$ cat config.mk
export PLATFORM = ihp-sg13g2
export DESIGN_NAME = register_ex_mem
export DESIGN_NICKNAME = d
export VERILOG_FILES = /design/src/rtl/register_ex_mem.sv
export SDC_FILE = /design/constraint.sdc
export NUM_CORES = 1
export LEC_CHECK = 0
export ABC_AREA = 1
export BUFFER_PORTS_ARGS = -buffer_cell sg13g2_buf_4
export CAP_MARGIN = 30
export CORE_UTILIZATION = 40
export CTS_CLUSTER_SIZE = 7
export DETAILED_ROUTE_END_ITERATION = 10
export PLACE_DENSITY = 0.72
export RECOVER_POWER = 25
export SETUP_SLACK_MARGIN = 0.4
export SLEW_MARGIN = 20
export SYNTH_ARGS = -nofsm -noshare
export SYNTH_HDL_FRONTEND = slang
export SYNTH_SLANG_ARGS = --single-unit
$ cat constraint.sdc
create_clock -name clk -period 0.8 [get_ports clk]
set_input_delay 0.08 -clock clk [delete_from_list [all_inputs] [get_ports clk]]
set_output_delay 0.08 -clock clk [all_outputs]
set_load 0.02 [all_outputs]
$ cat src/rtl/register_ex_mem.sv
// EX/MEM pipeline register: captures Execute-stage datapath and control values
// each rising edge and presents them to the Memory stage one cycle later.
module register_ex_mem #(
  parameter int XLEN       = 32,
  parameter int REG_ADDR_W = 5
) (
  input  logic                  clk,
  input  logic                  reset,
  input  logic [XLEN-1:0]       ALUResultE,
  input  logic [XLEN-1:0]       WriteDataE,
  input  logic [XLEN-1:0]       PCPlus4E,
  input  logic [REG_ADDR_W-1:0] RdE,
  input  logic                  RegWriteE,
  input  logic [1:0]            ResultSrcE,
  input  logic                  MemWriteE,
  output logic [XLEN-1:0]       ALUResultM,
  output logic [XLEN-1:0]       WriteDataM,
  output logic [XLEN-1:0]       PCPlus4M,
  output logic [REG_ADDR_W-1:0] RdM,
  output logic                  RegWriteM,
  output logic [1:0]            ResultSrcM,
  output logic                  MemWriteM
);

  logic [XLEN-1:0]       r_alu_result;
  logic [XLEN-1:0]       r_write_data;
  logic [XLEN-1:0]       r_pc_plus4;
  logic [REG_ADDR_W-1:0] r_rd;
  logic                  r_reg_write;
  logic [1:0]            r_result_src;
  logic                  r_mem_write;

  // Pipeline capture; reset wins and leaves a bubble (no register or memory write).
  always_ff @(posedge clk) begin
    if (reset) begin
      r_alu_result <= {XLEN{1'b0}};
      r_write_data <= {XLEN{1'b0}};
      r_pc_plus4   <= {XLEN{1'b0}};
      r_rd         <= {REG_ADDR_W{1'b0}};
      r_reg_write  <= 1'b0;
      r_result_src <= 2'b00;
      r_mem_write  <= 1'b0;
    end else begin
      r_alu_result <= ALUResultE;
      r_write_data <= WriteDataE;
      r_pc_plus4   <= PCPlus4E;
      r_rd         <= RdE;
      r_reg_write  <= RegWriteE;
      r_result_src <= ResultSrcE;
      r_mem_write  <= MemWriteE;
    end
  end

  assign ALUResultM = r_alu_result;
  assign WriteDataM = r_write_data;
  assign PCPlus4M   = r_pc_plus4;
  assign RdM        = r_rd;
  assign RegWriteM  = r_reg_write;
  assign ResultSrcM = r_result_src;
  assign MemWriteM  = r_mem_write;

endmodule

==> results of run 1 <==
## cells by family (layout without fill, tap and decap cells)
group | count (synthesis) | after routing | synth area share
other | 1 | 105 | 0.001032
buffers and inverters | 117 | 463 | 0.1336
DFF | 105 | 105 | 0.7312
and+or+nand+nor | 105 | 105 | 0.1341
## synthesized netlist by cell type
| master | count |
|---|---|
| buf_16 | 6 |
| buf_4 | 5 |
| buf_8 | 1 |
| dfrbpq_1 | 105 |
| inv_1 | 105 |
| nor2_1 | 55 |
| nor2_2 | 50 |
| tiehi | 1 |
## per-stage QoR
| stage | instances | utilization | cell area (sq um) | power, mW |
|---|---|---|---|---|
| floorplan | 432 | - | 7811 | 7.907 |
| global placement | 649 | 0.6314 | 10710 | 8.522 |
| detailed placement | 649 | 0.6314 | 10710 | 8.541 |
| CTS | 778 | 0.8167 | 13850 | 11.99 |
| global route | 778 | 0.8199 | 13910 | 12.42 |
| finish | 778 | 0.8199 | 13910 | 12.07 |
## routing by layer
metal	up-vias	GRT usage	share of wire
Metal3	38	0.1413	0.40
Metal4	0	0.005364	0.022
Metal5	-	0	0
Metal1	1765	-	-
Metal2	1463	0.2635	0.58
## flip-flops by register name, indices dropped and copies added, names as in the netlist
name / cells
ALUResultM: 32
MemWriteM: 1
WriteDataM: 32
PCPlus4M: 32
RegWriteM: 1
RdM: 5
ResultSrcM: 2
## power breakdown
group / internal, mW / switching (mW)
combinational: 1.08 / 0.613
clock: 1.54 / 1.31
sequential: 7.42 / 0.107
## worst paths after layout
check                startpoint       endpoint  slack, ns  cells after the start
hold / removal            reset         RdM[0]       0.02                      2
setup / recovery  WriteDataM[1]  WriteDataM[1]       0.09                      1
## final cells by class
type / count / area [sq um] / share of cell area
clock buffers: 17 / 391.9 / 0.02818
clock inverters: 7 / 38.10 / 0.002739
inverters: 105 / 577.0 / 0.04148
multi-input cells: 105 / 936.2 / 0.06731
flip-flops and latches: 105 / 5278 / 0.3795
tie cells: 105 / 762.0 / 0.05479
repair buffers: 334 / 5926 / 0.4260
## what timing repair did
action | 4_1_cts | 5_1_grt
resized for setup | 130 | 88
setup buffers | 0 | 0
endpoints found under the setup margin | 105 | 133
hold endpoints to repair | 105 | 6
pin swaps | 0 | 0
## layout by cell type (no fill, tap or decap)
cell,Yosys,routed
dlygate4sd3_1,0,91
nor2_2,50,48
dfrbpq_2,0,74
dfrbpq_1,105,31
inv_2,0,3
inv_1,105,109
buf_8,1,131
dlygate4sd2_1,0,26
buf_4,5,85
buf_1,0,18
nor2_1,55,57
tiehi,1,105
==> impl_metrics.tcl, run 1 <==
set metrics [dict create \
    drt-total-wl_um 21350 \
    p_per_area_nw_per_um2 867.7 \
    fillers 556 \
    setup_viol 0 \
    cp-end-kind "output port" \
    grt_max_degree 17 \
    wl_per_cell_um 27.44 \
    pre_cts_ws_ns 0.1573 \
    fin_crit_sh 0.8879 \
    fin_worst_hold_slack_ns 0.02198 \
    yosys.area.top_type_share 0.7312 \
    gp_congestion 0.5824 \
    drv_fanout 1 \
    synth_area_leader_cell "dfrbpq_1" \
    fin_crit_ns 0.7103 \
    ant_nets 0 \
    cp.required_ns 0.72 \
    path_buf_inv 1 \
    slew-limit-headroom 0.8967 \
    first_global_vias 3485 \
    die-area_sq_um 28090 \
    route.detailed.drc 0 \
    clockBufferDepth 2 \
    cpLargestDelayFamily "flip-flops" \
    yosysSeqAreaShare 0.7312 \
    wl_metal3_um 8484 \
    antenna_cells 0 \
    status "finished with violations" \
    ys_types 8 \
    fin_ws_ns 0.08966 \
    cp_cell_sequence "buf_8" \
    syn-cell-area_sq_um 7034 \
    grt_pass1_wl_um 29430 \
    max_slew.worst_pin.slew_ns 0.2590 \
    hold_viol 0 \
    grt_setup_unrepaired "yes" \
    grt-ovfl-total 0 \
    start_util 0.4147 \
    cpMaxStageDelayCell "dfrbpq_1" \
    portBuffers 211 \
    taps 0 \
    worstPathArrival_ns 0.63 \
    cp_slowest_stage_delay_ns 0.20 \
    grt_util_all_layers 0.09872 \
    critPathLaunchType "flop" \
    coreArea_sq_um 16960 \
    viasPerCell 4.198 \
    vias 3266 \
    numCtsBuffers 17 \
    hp-class "input port to flop" \
    crit_type "flop to output port" \
    maxCapViolCount 0 \
    netlist_instances 328 \
    p_leak_nw 379.6 \
    final_max_slew_viol_count 0 \
    area_delta_synth_final_pct 97.73 \
    cts_tree "done" \
    die_y_um 167.6 \
    yosys-top-cells-area "dfrbpq_1, inv_1, nor2_2, nor2_1, buf_16" \
    cts.reportedPaths.clkPinSlew_ns 0.04 \
    hpwl_um 13090 \
    die_x_um 167.6 \
    h-tree-depth 4 \
    cp_max_fo 1 \
    metal2_length_um 12390 \
    yosys_warnings 1 \
    ir_drop_mv 18.78 \
    synth.ff_latch_count 105 \
    cts_sinks 105 \
    antenna_found_initial 0 \
    cts_root_buf "buf_4" \
    max_freq_ghz 1.408 \
    failed_checks "fanout limit" \
    hold_buffers 105 \
    metal4WireLength_um 480 \
    drtIter0Drc 209 \
    syn_area_per_cell_sq_um 21.45 \
    layout.nets 880 \
    io_pins 212 \
    drive_gt1_frac 0.4383 \
    tns_ns 0 \
    first_pass_iters 4 \
    rows 34 \
]
No activity file was read; power rests on OpenSTA's default activity.
==> inputs of run 2 (changes only) <==
SETUP_SLACK_MARGIN = 0.05   (was 0.4)
==> run 2 against run 1 <==
The flow still finishes with violations (fanout limit). Non-clock buffer count unchanged. Critical path depth is the same. Cell area down 7.8%. Setup slack gained 0.0085 ns. Power shrank 4.3%. Critical path type unchanged. Highest routed layer unchanged.
==> impl_metrics.tcl, run 2 (synthesis gave the netlist of run 1 again) <==
set metrics [dict create \
    path_buf_inv 1 \
    slew-limit-headroom 0.9047 \
    power_frac_comb 0.121 \
    wl_metal3_um 7906 \
    cp_cell_sequence "buf_4" \
    first_global_vias 3479 \
    clockBufferDepth 2 \
    ir_drop_mv 23.57 \
    viasPerCell 4.015 \
    final_cell_mix "buf_4, inv_1, tiehi, dlygate4sd3_1, dfrbpq_1" \
    cts_sinks 105 \
    p_clk_frac 0.238 \
    rows 34 \
    final_max_slew_viol_count 0 \
    first_pass_iters 4 \
    fillers 658 \
    vias 3124 \
    die_y_um 167.6 \
    start_util 0.4147 \
    power_switching_mw 1.838 \
    wl_per_cell_um 24.39 \
    taps 0 \
    drive_gt1_frac 0.3046 \
    hpwl_um 12910 \
    intPower_mw 9.711 \
    worstSetupPathDepth 1 \
    antenna_cells 0 \
    die_x_um 167.6 \
    crit_type "flop to output port" \
    grt-ovfl-total 0 \
    grt_pass1_wl_um 27920 \
    critPathLaunchType "flop" \
    drtIter0Drc 128 \
    fin_crit_ns 0.7018 \
    antenna_found_initial 0 \
    route.detailed.drc 0 \
    p_per_area_nw_per_um2 900.7 \
    seqPwrFrac 0.641 \
    layout.nets 880 \
    cp_slowest_stage_delay_ns 0.19 \
    ant_nets 0 \
    max_freq_ghz 1.425 \
    io_pins 212 \
    h-tree-depth 4 \
    grt_max_degree 17 \
    cp-end-kind "output port" \
    utilization 0.7558 \
    area_delta_synth_final_pct 82.28 \
    numCtsBuffers 17 \
    die-area_sq_um 28090 \
    tns_ns 0 \
    cpLargestDelayFamily "flip-flops" \
    cts.reportedPaths.clkPinSlew_ns 0.04 \
    cpMaxStageDelayCell "dfrbpq_1" \
    cts_root_buf "buf_4" \
    min_path_cells 3 \
    grt_setup_unrepaired "no" \
    status "finished with violations" \
    placed_cells 649 \
    p_leak_nw 393.8 \
    failed_checks "fanout limit" \
    power.total_mw 11.55 \
    cts_tree "done" \
    cp_max_fo 1 \
    grt_util_all_layers 0.09237 \
    portBuffers 211 \
    drt-total-wl_um 18980 \
    worstPathArrival_ns 0.62 \
    instances_no_fill 778 \
    hp-class "input port to flop" \
    setup_viol 0 \
    fin_crit_sh 0.8773 \
    gp_congestion 0.5744 \
    hold_viol 0 \
    switching_share 0.1592 \
    cp.required_ns 0.72 \
    max_slew.worst_pin.slew_ns 0.2391 \
    drv_fanout 1 \
    maxCapViolCount 0 \
    fin_worst_hold_slack_ns 0.01510 \
    metal4WireLength_um 333 \
    coreArea_sq_um 16960 \
    final_common_cell "buf_4" \
    metal2_length_um 10740 \
]
## run 2: cell types whose count changed in the layout (fill, tap and decap cells not counted), moves of 5 or more
cell and change:
buf_8 -111, buf_4 +74, dfrbpq_1 +70, buf_1 -7
dlygate4sd3_1 +14, dfrbpq_2 -70, buf_2 +5, dlygate4sd2_1 +25
## run 2: what timing repair did
action,CTS,global route
setup endpoints to repair,0,5
hold endpoints to repair,105,0
hold buffers,105,0
setup buffers,0,0
resized for setup,0,6
## run 2: per-layer routing
layer   GRT usage  up-vias  share of wire
Metal1          -     1766              -
Metal2     0.2409     1330           0.57
Metal3     0.1362       28           0.42
Metal4   0.005364        0          0.018
Metal5          0        -              0
## run 2: power groups by stage
stage                     Combinational, mW  Clock, mW  Sequential, mW
after floorplan                       0.296          0            7.61
after global placement                 1.04          0            7.46
after detailed placement               1.06          0            7.47
after CTS                              1.39       2.84            7.39
after global routing                   1.50       3.02            7.41
final                                  1.40       2.74            7.40
## run 2: cell type report
type	count	area, sq um	share of cell area
timing repair buffer	334	4968	0.3874
clock buffer	17	391.9	0.03056
multi-input combinational	105	939.9	0.07330
clock inverter	7	38.10	0.002972
tie	105	762.0	0.05943
sequential	105	5151	0.4017
inverter	105	571.5	0.04457
## run 2: through the flow
| stage | setup slack, ns | cell area (sq um) |
|---|---|---|
| after floorplan | 0.3277 | 7789 |
| after global placement | 0.1592 | 10660 |
| after detailed placement | 0.1328 | 10660 |
| after CTS | 0.08608 | 12800 |
| after global routing | 0.05105 | 12820 |
| final | 0.09819 | 12820 |
## run 2: path summary, 6_finish.rpt
| path | startpoint | endpoint | slack (ns) |
|---|---|---|---|
| worst min-delay path | reset | ALUResultM[19] | 0.02 |
| worst max-delay path | PCPlus4M[13] | PCPlus4M[13] | 0.1 |
==> inputs of run 3 (changes only) <==
CORE_ASPECT_RATIO = 0.5   (was default)
TNS_END_PERCENT = 100   (was default)
clock period = 0.85 ns   (was 0.8 ns; I/O delays follow)
==> run 3 against run 2 <==
The flow still finishes with violations (fanout limit). Flip-flop and latch count unchanged. Routed wire length hardly changed. Core utilization up 1.5 points. Combinational power shrank 6%. Non-clock buffer count increased by 3. Clock-buffer cell count unchanged. Highest routed layer unchanged.
==> impl_metrics.tcl, run 3 (synthesis gave the netlist of run 1 again) <==
set metrics [dict create \
    status "finished with violations" \
    failed_checks "fanout limit" \
    antenna_found_initial 0 \
    hold_viol 0 \
    cts.reportedPaths.clkPinSlew_ns 0.03 \
    rows 24 \
    fin_crit_sh 0.8041 \
    cp_slowest_stage_delay_ns 0.19 \
    grt_pass1_wl_um 27690 \
    p_leak_nw 390.7 \
    slew-limit-headroom 0.9087 \
    clockBufferDepth 2 \
    h-tree-depth 4 \
    crit_type "flop to output port" \
    cts_tree "done" \
    worstPathArrival_ns 0.60 \
    hp-class "input port to flop" \
    area_delta_synth_final_pct 86.20 \
    fillers 639 \
    switching_share 0.1603 \
    grt_setup_unrepaired "no" \
    setup_viol 0 \
    max_freq_ghz 1.463 \
    ir_drop_mv 12.54 \
    p_per_area_nw_per_um2 958.3 \
    start_util 0.4142 \
    power_switching_mw 2.012 \
    taps 0 \
    first_pass_iters 4 \
    utilization 0.7713 \
    cts_root_buf "buf_8" \
    path_buf_inv 1 \
    cts_setup_buffers 0 \
    numCtsBuffers 17 \
    final_cell_mix "buf_4, inv_1, dfrbpq_1, tiehi, dlygate4sd3_1" \
    layout.nets 883 \
    final_max_slew_viol_count 0 \
    metal2_length_um 13020 \
    cp.required_ns 0.76 \
    cp-end-kind "output port" \
    critPathLaunchType "flop" \
    drv_fanout 1 \
    cp_max_fo 1 \
    wl_per_cell_um 24.29 \
    max_slew.worst_pin.slew_ns 0.2289 \
    pre_cts_ws_ns 0.1392 \
    power_frac_comb 0.105 \
    grt-ovfl-total 0 \
    fin_ws_ns 0.1665 \
    die_y_um 128.8 \
    cp_cell_sequence "buf_4" \
    die_x_um 222.5 \
    drive_gt1_frac 0.3124 \
    portBuffers 211 \
    fin_worst_hold_slack_ns 0.1893 \
    gp_congestion 0.5187 \
    io_pins 212 \
    final_area_sq_um 13100 \
    cpLargestDelayFamily "flip-flops" \
    grt_max_degree 17 \
    dpl_cell_area_sq_um 10650 \
    cts_sinks 105 \
    first_global_vias 3530 \
    die-area_sq_um 28660 \
    vias 3309 \
    final_common_cell "buf_4" \
    grt_util_all_layers 0.08884 \
    drtIter0Drc 158 \
    tns_ns 0 \
    ant_nets 0 \
    seqPwrFrac 0.556 \
    fin_crit_ns 0.6835 \
    coreArea_sq_um 16980 \
    cpMaxStageDelayCell "dfrbpq_1" \
    metal4WireLength_um 315 \
    viasPerCell 4.237 \
    intPower_mw 10.54 \
    p_clk_frac 0.339 \
    route.detailed.drc 0 \
    maxCapViolCount 0 \
    antenna_cells 0 \
    wl_metal3_um 5636 \
    hpwl_um 12960 \
    drt-total-wl_um 18970 \
]
## run 3: cell types whose count changed in the layout (fill, tap and decap cells not counted), sizes merged
cell / delta
dlygate4sd2: -27
buf: +30
## run 3: path summary, 6_finish.rpt
path                        from              to  slack (ns)  cells past startpoint
setup / recovery  WriteDataM[23]  WriteDataM[23]        0.17                      1
hold / removal             reset    PCPlus4M[15]        0.19                      3
## run 3: power groups by stage
stage          clock network [mW]  registers [mW]  logic (mW)
6_report                     4.26            6.98        1.31
4_1_cts                      4.34            6.97        1.31
2_1_floorplan                   0            7.16       0.279
5_1_grt                      4.53            6.99        1.40
3_3_place_gp                    0            7.02       0.980
3_5_place_dp                    0            7.02       0.990
## run 3: layer usage
layer | track usage | vias up | share of wire
Metal1 | - | 1771 | -
Metal2 | 0.2764 | 1496 | 0.69
Metal3 | 0.09935 | 42 | 0.30
Metal4 | 0.002707 | 0 | 0.017
Metal5 | 0 | - | 0
## run 3: stage by stage
step	instances	power (mW)
2_1_floorplan	432	7.438
5_1_grt	781	12.92
3_5_place_dp	652	8.014
6_report	781	12.55
4_1_cts	781	12.62
3_3_place_gp	652	7.999
## run 3: cell type report
cell class | count | area [sq um] | area share
Clock buffer | 17 | 749.3 | 0.05721
Clock inverter | 7 | 38.10 | 0.002909
Timing Repair Buffer | 337 | 4922 | 0.3758
Inverter | 105 | 571.5 | 0.04363
Multi-Input combinational cell | 105 | 910.8 | 0.06954
Tie cell | 105 | 762.0 | 0.05818
Sequential cell | 105 | 5144 | 0.3927
## run 3: tightest hold or removal path: cells and delay by family
kind,cells,cell delay (ns)
buffers and inverters,2,0.31
and+or+nand+nor,1,0.06
## run 3: repair_timing
action / in CTS / in global routing
hold endpoints to repair: 105 / 0
hold buffers: 105 / 0
endpoints found under the setup margin: 0 / 0
gates resized for setup: 0 / 0
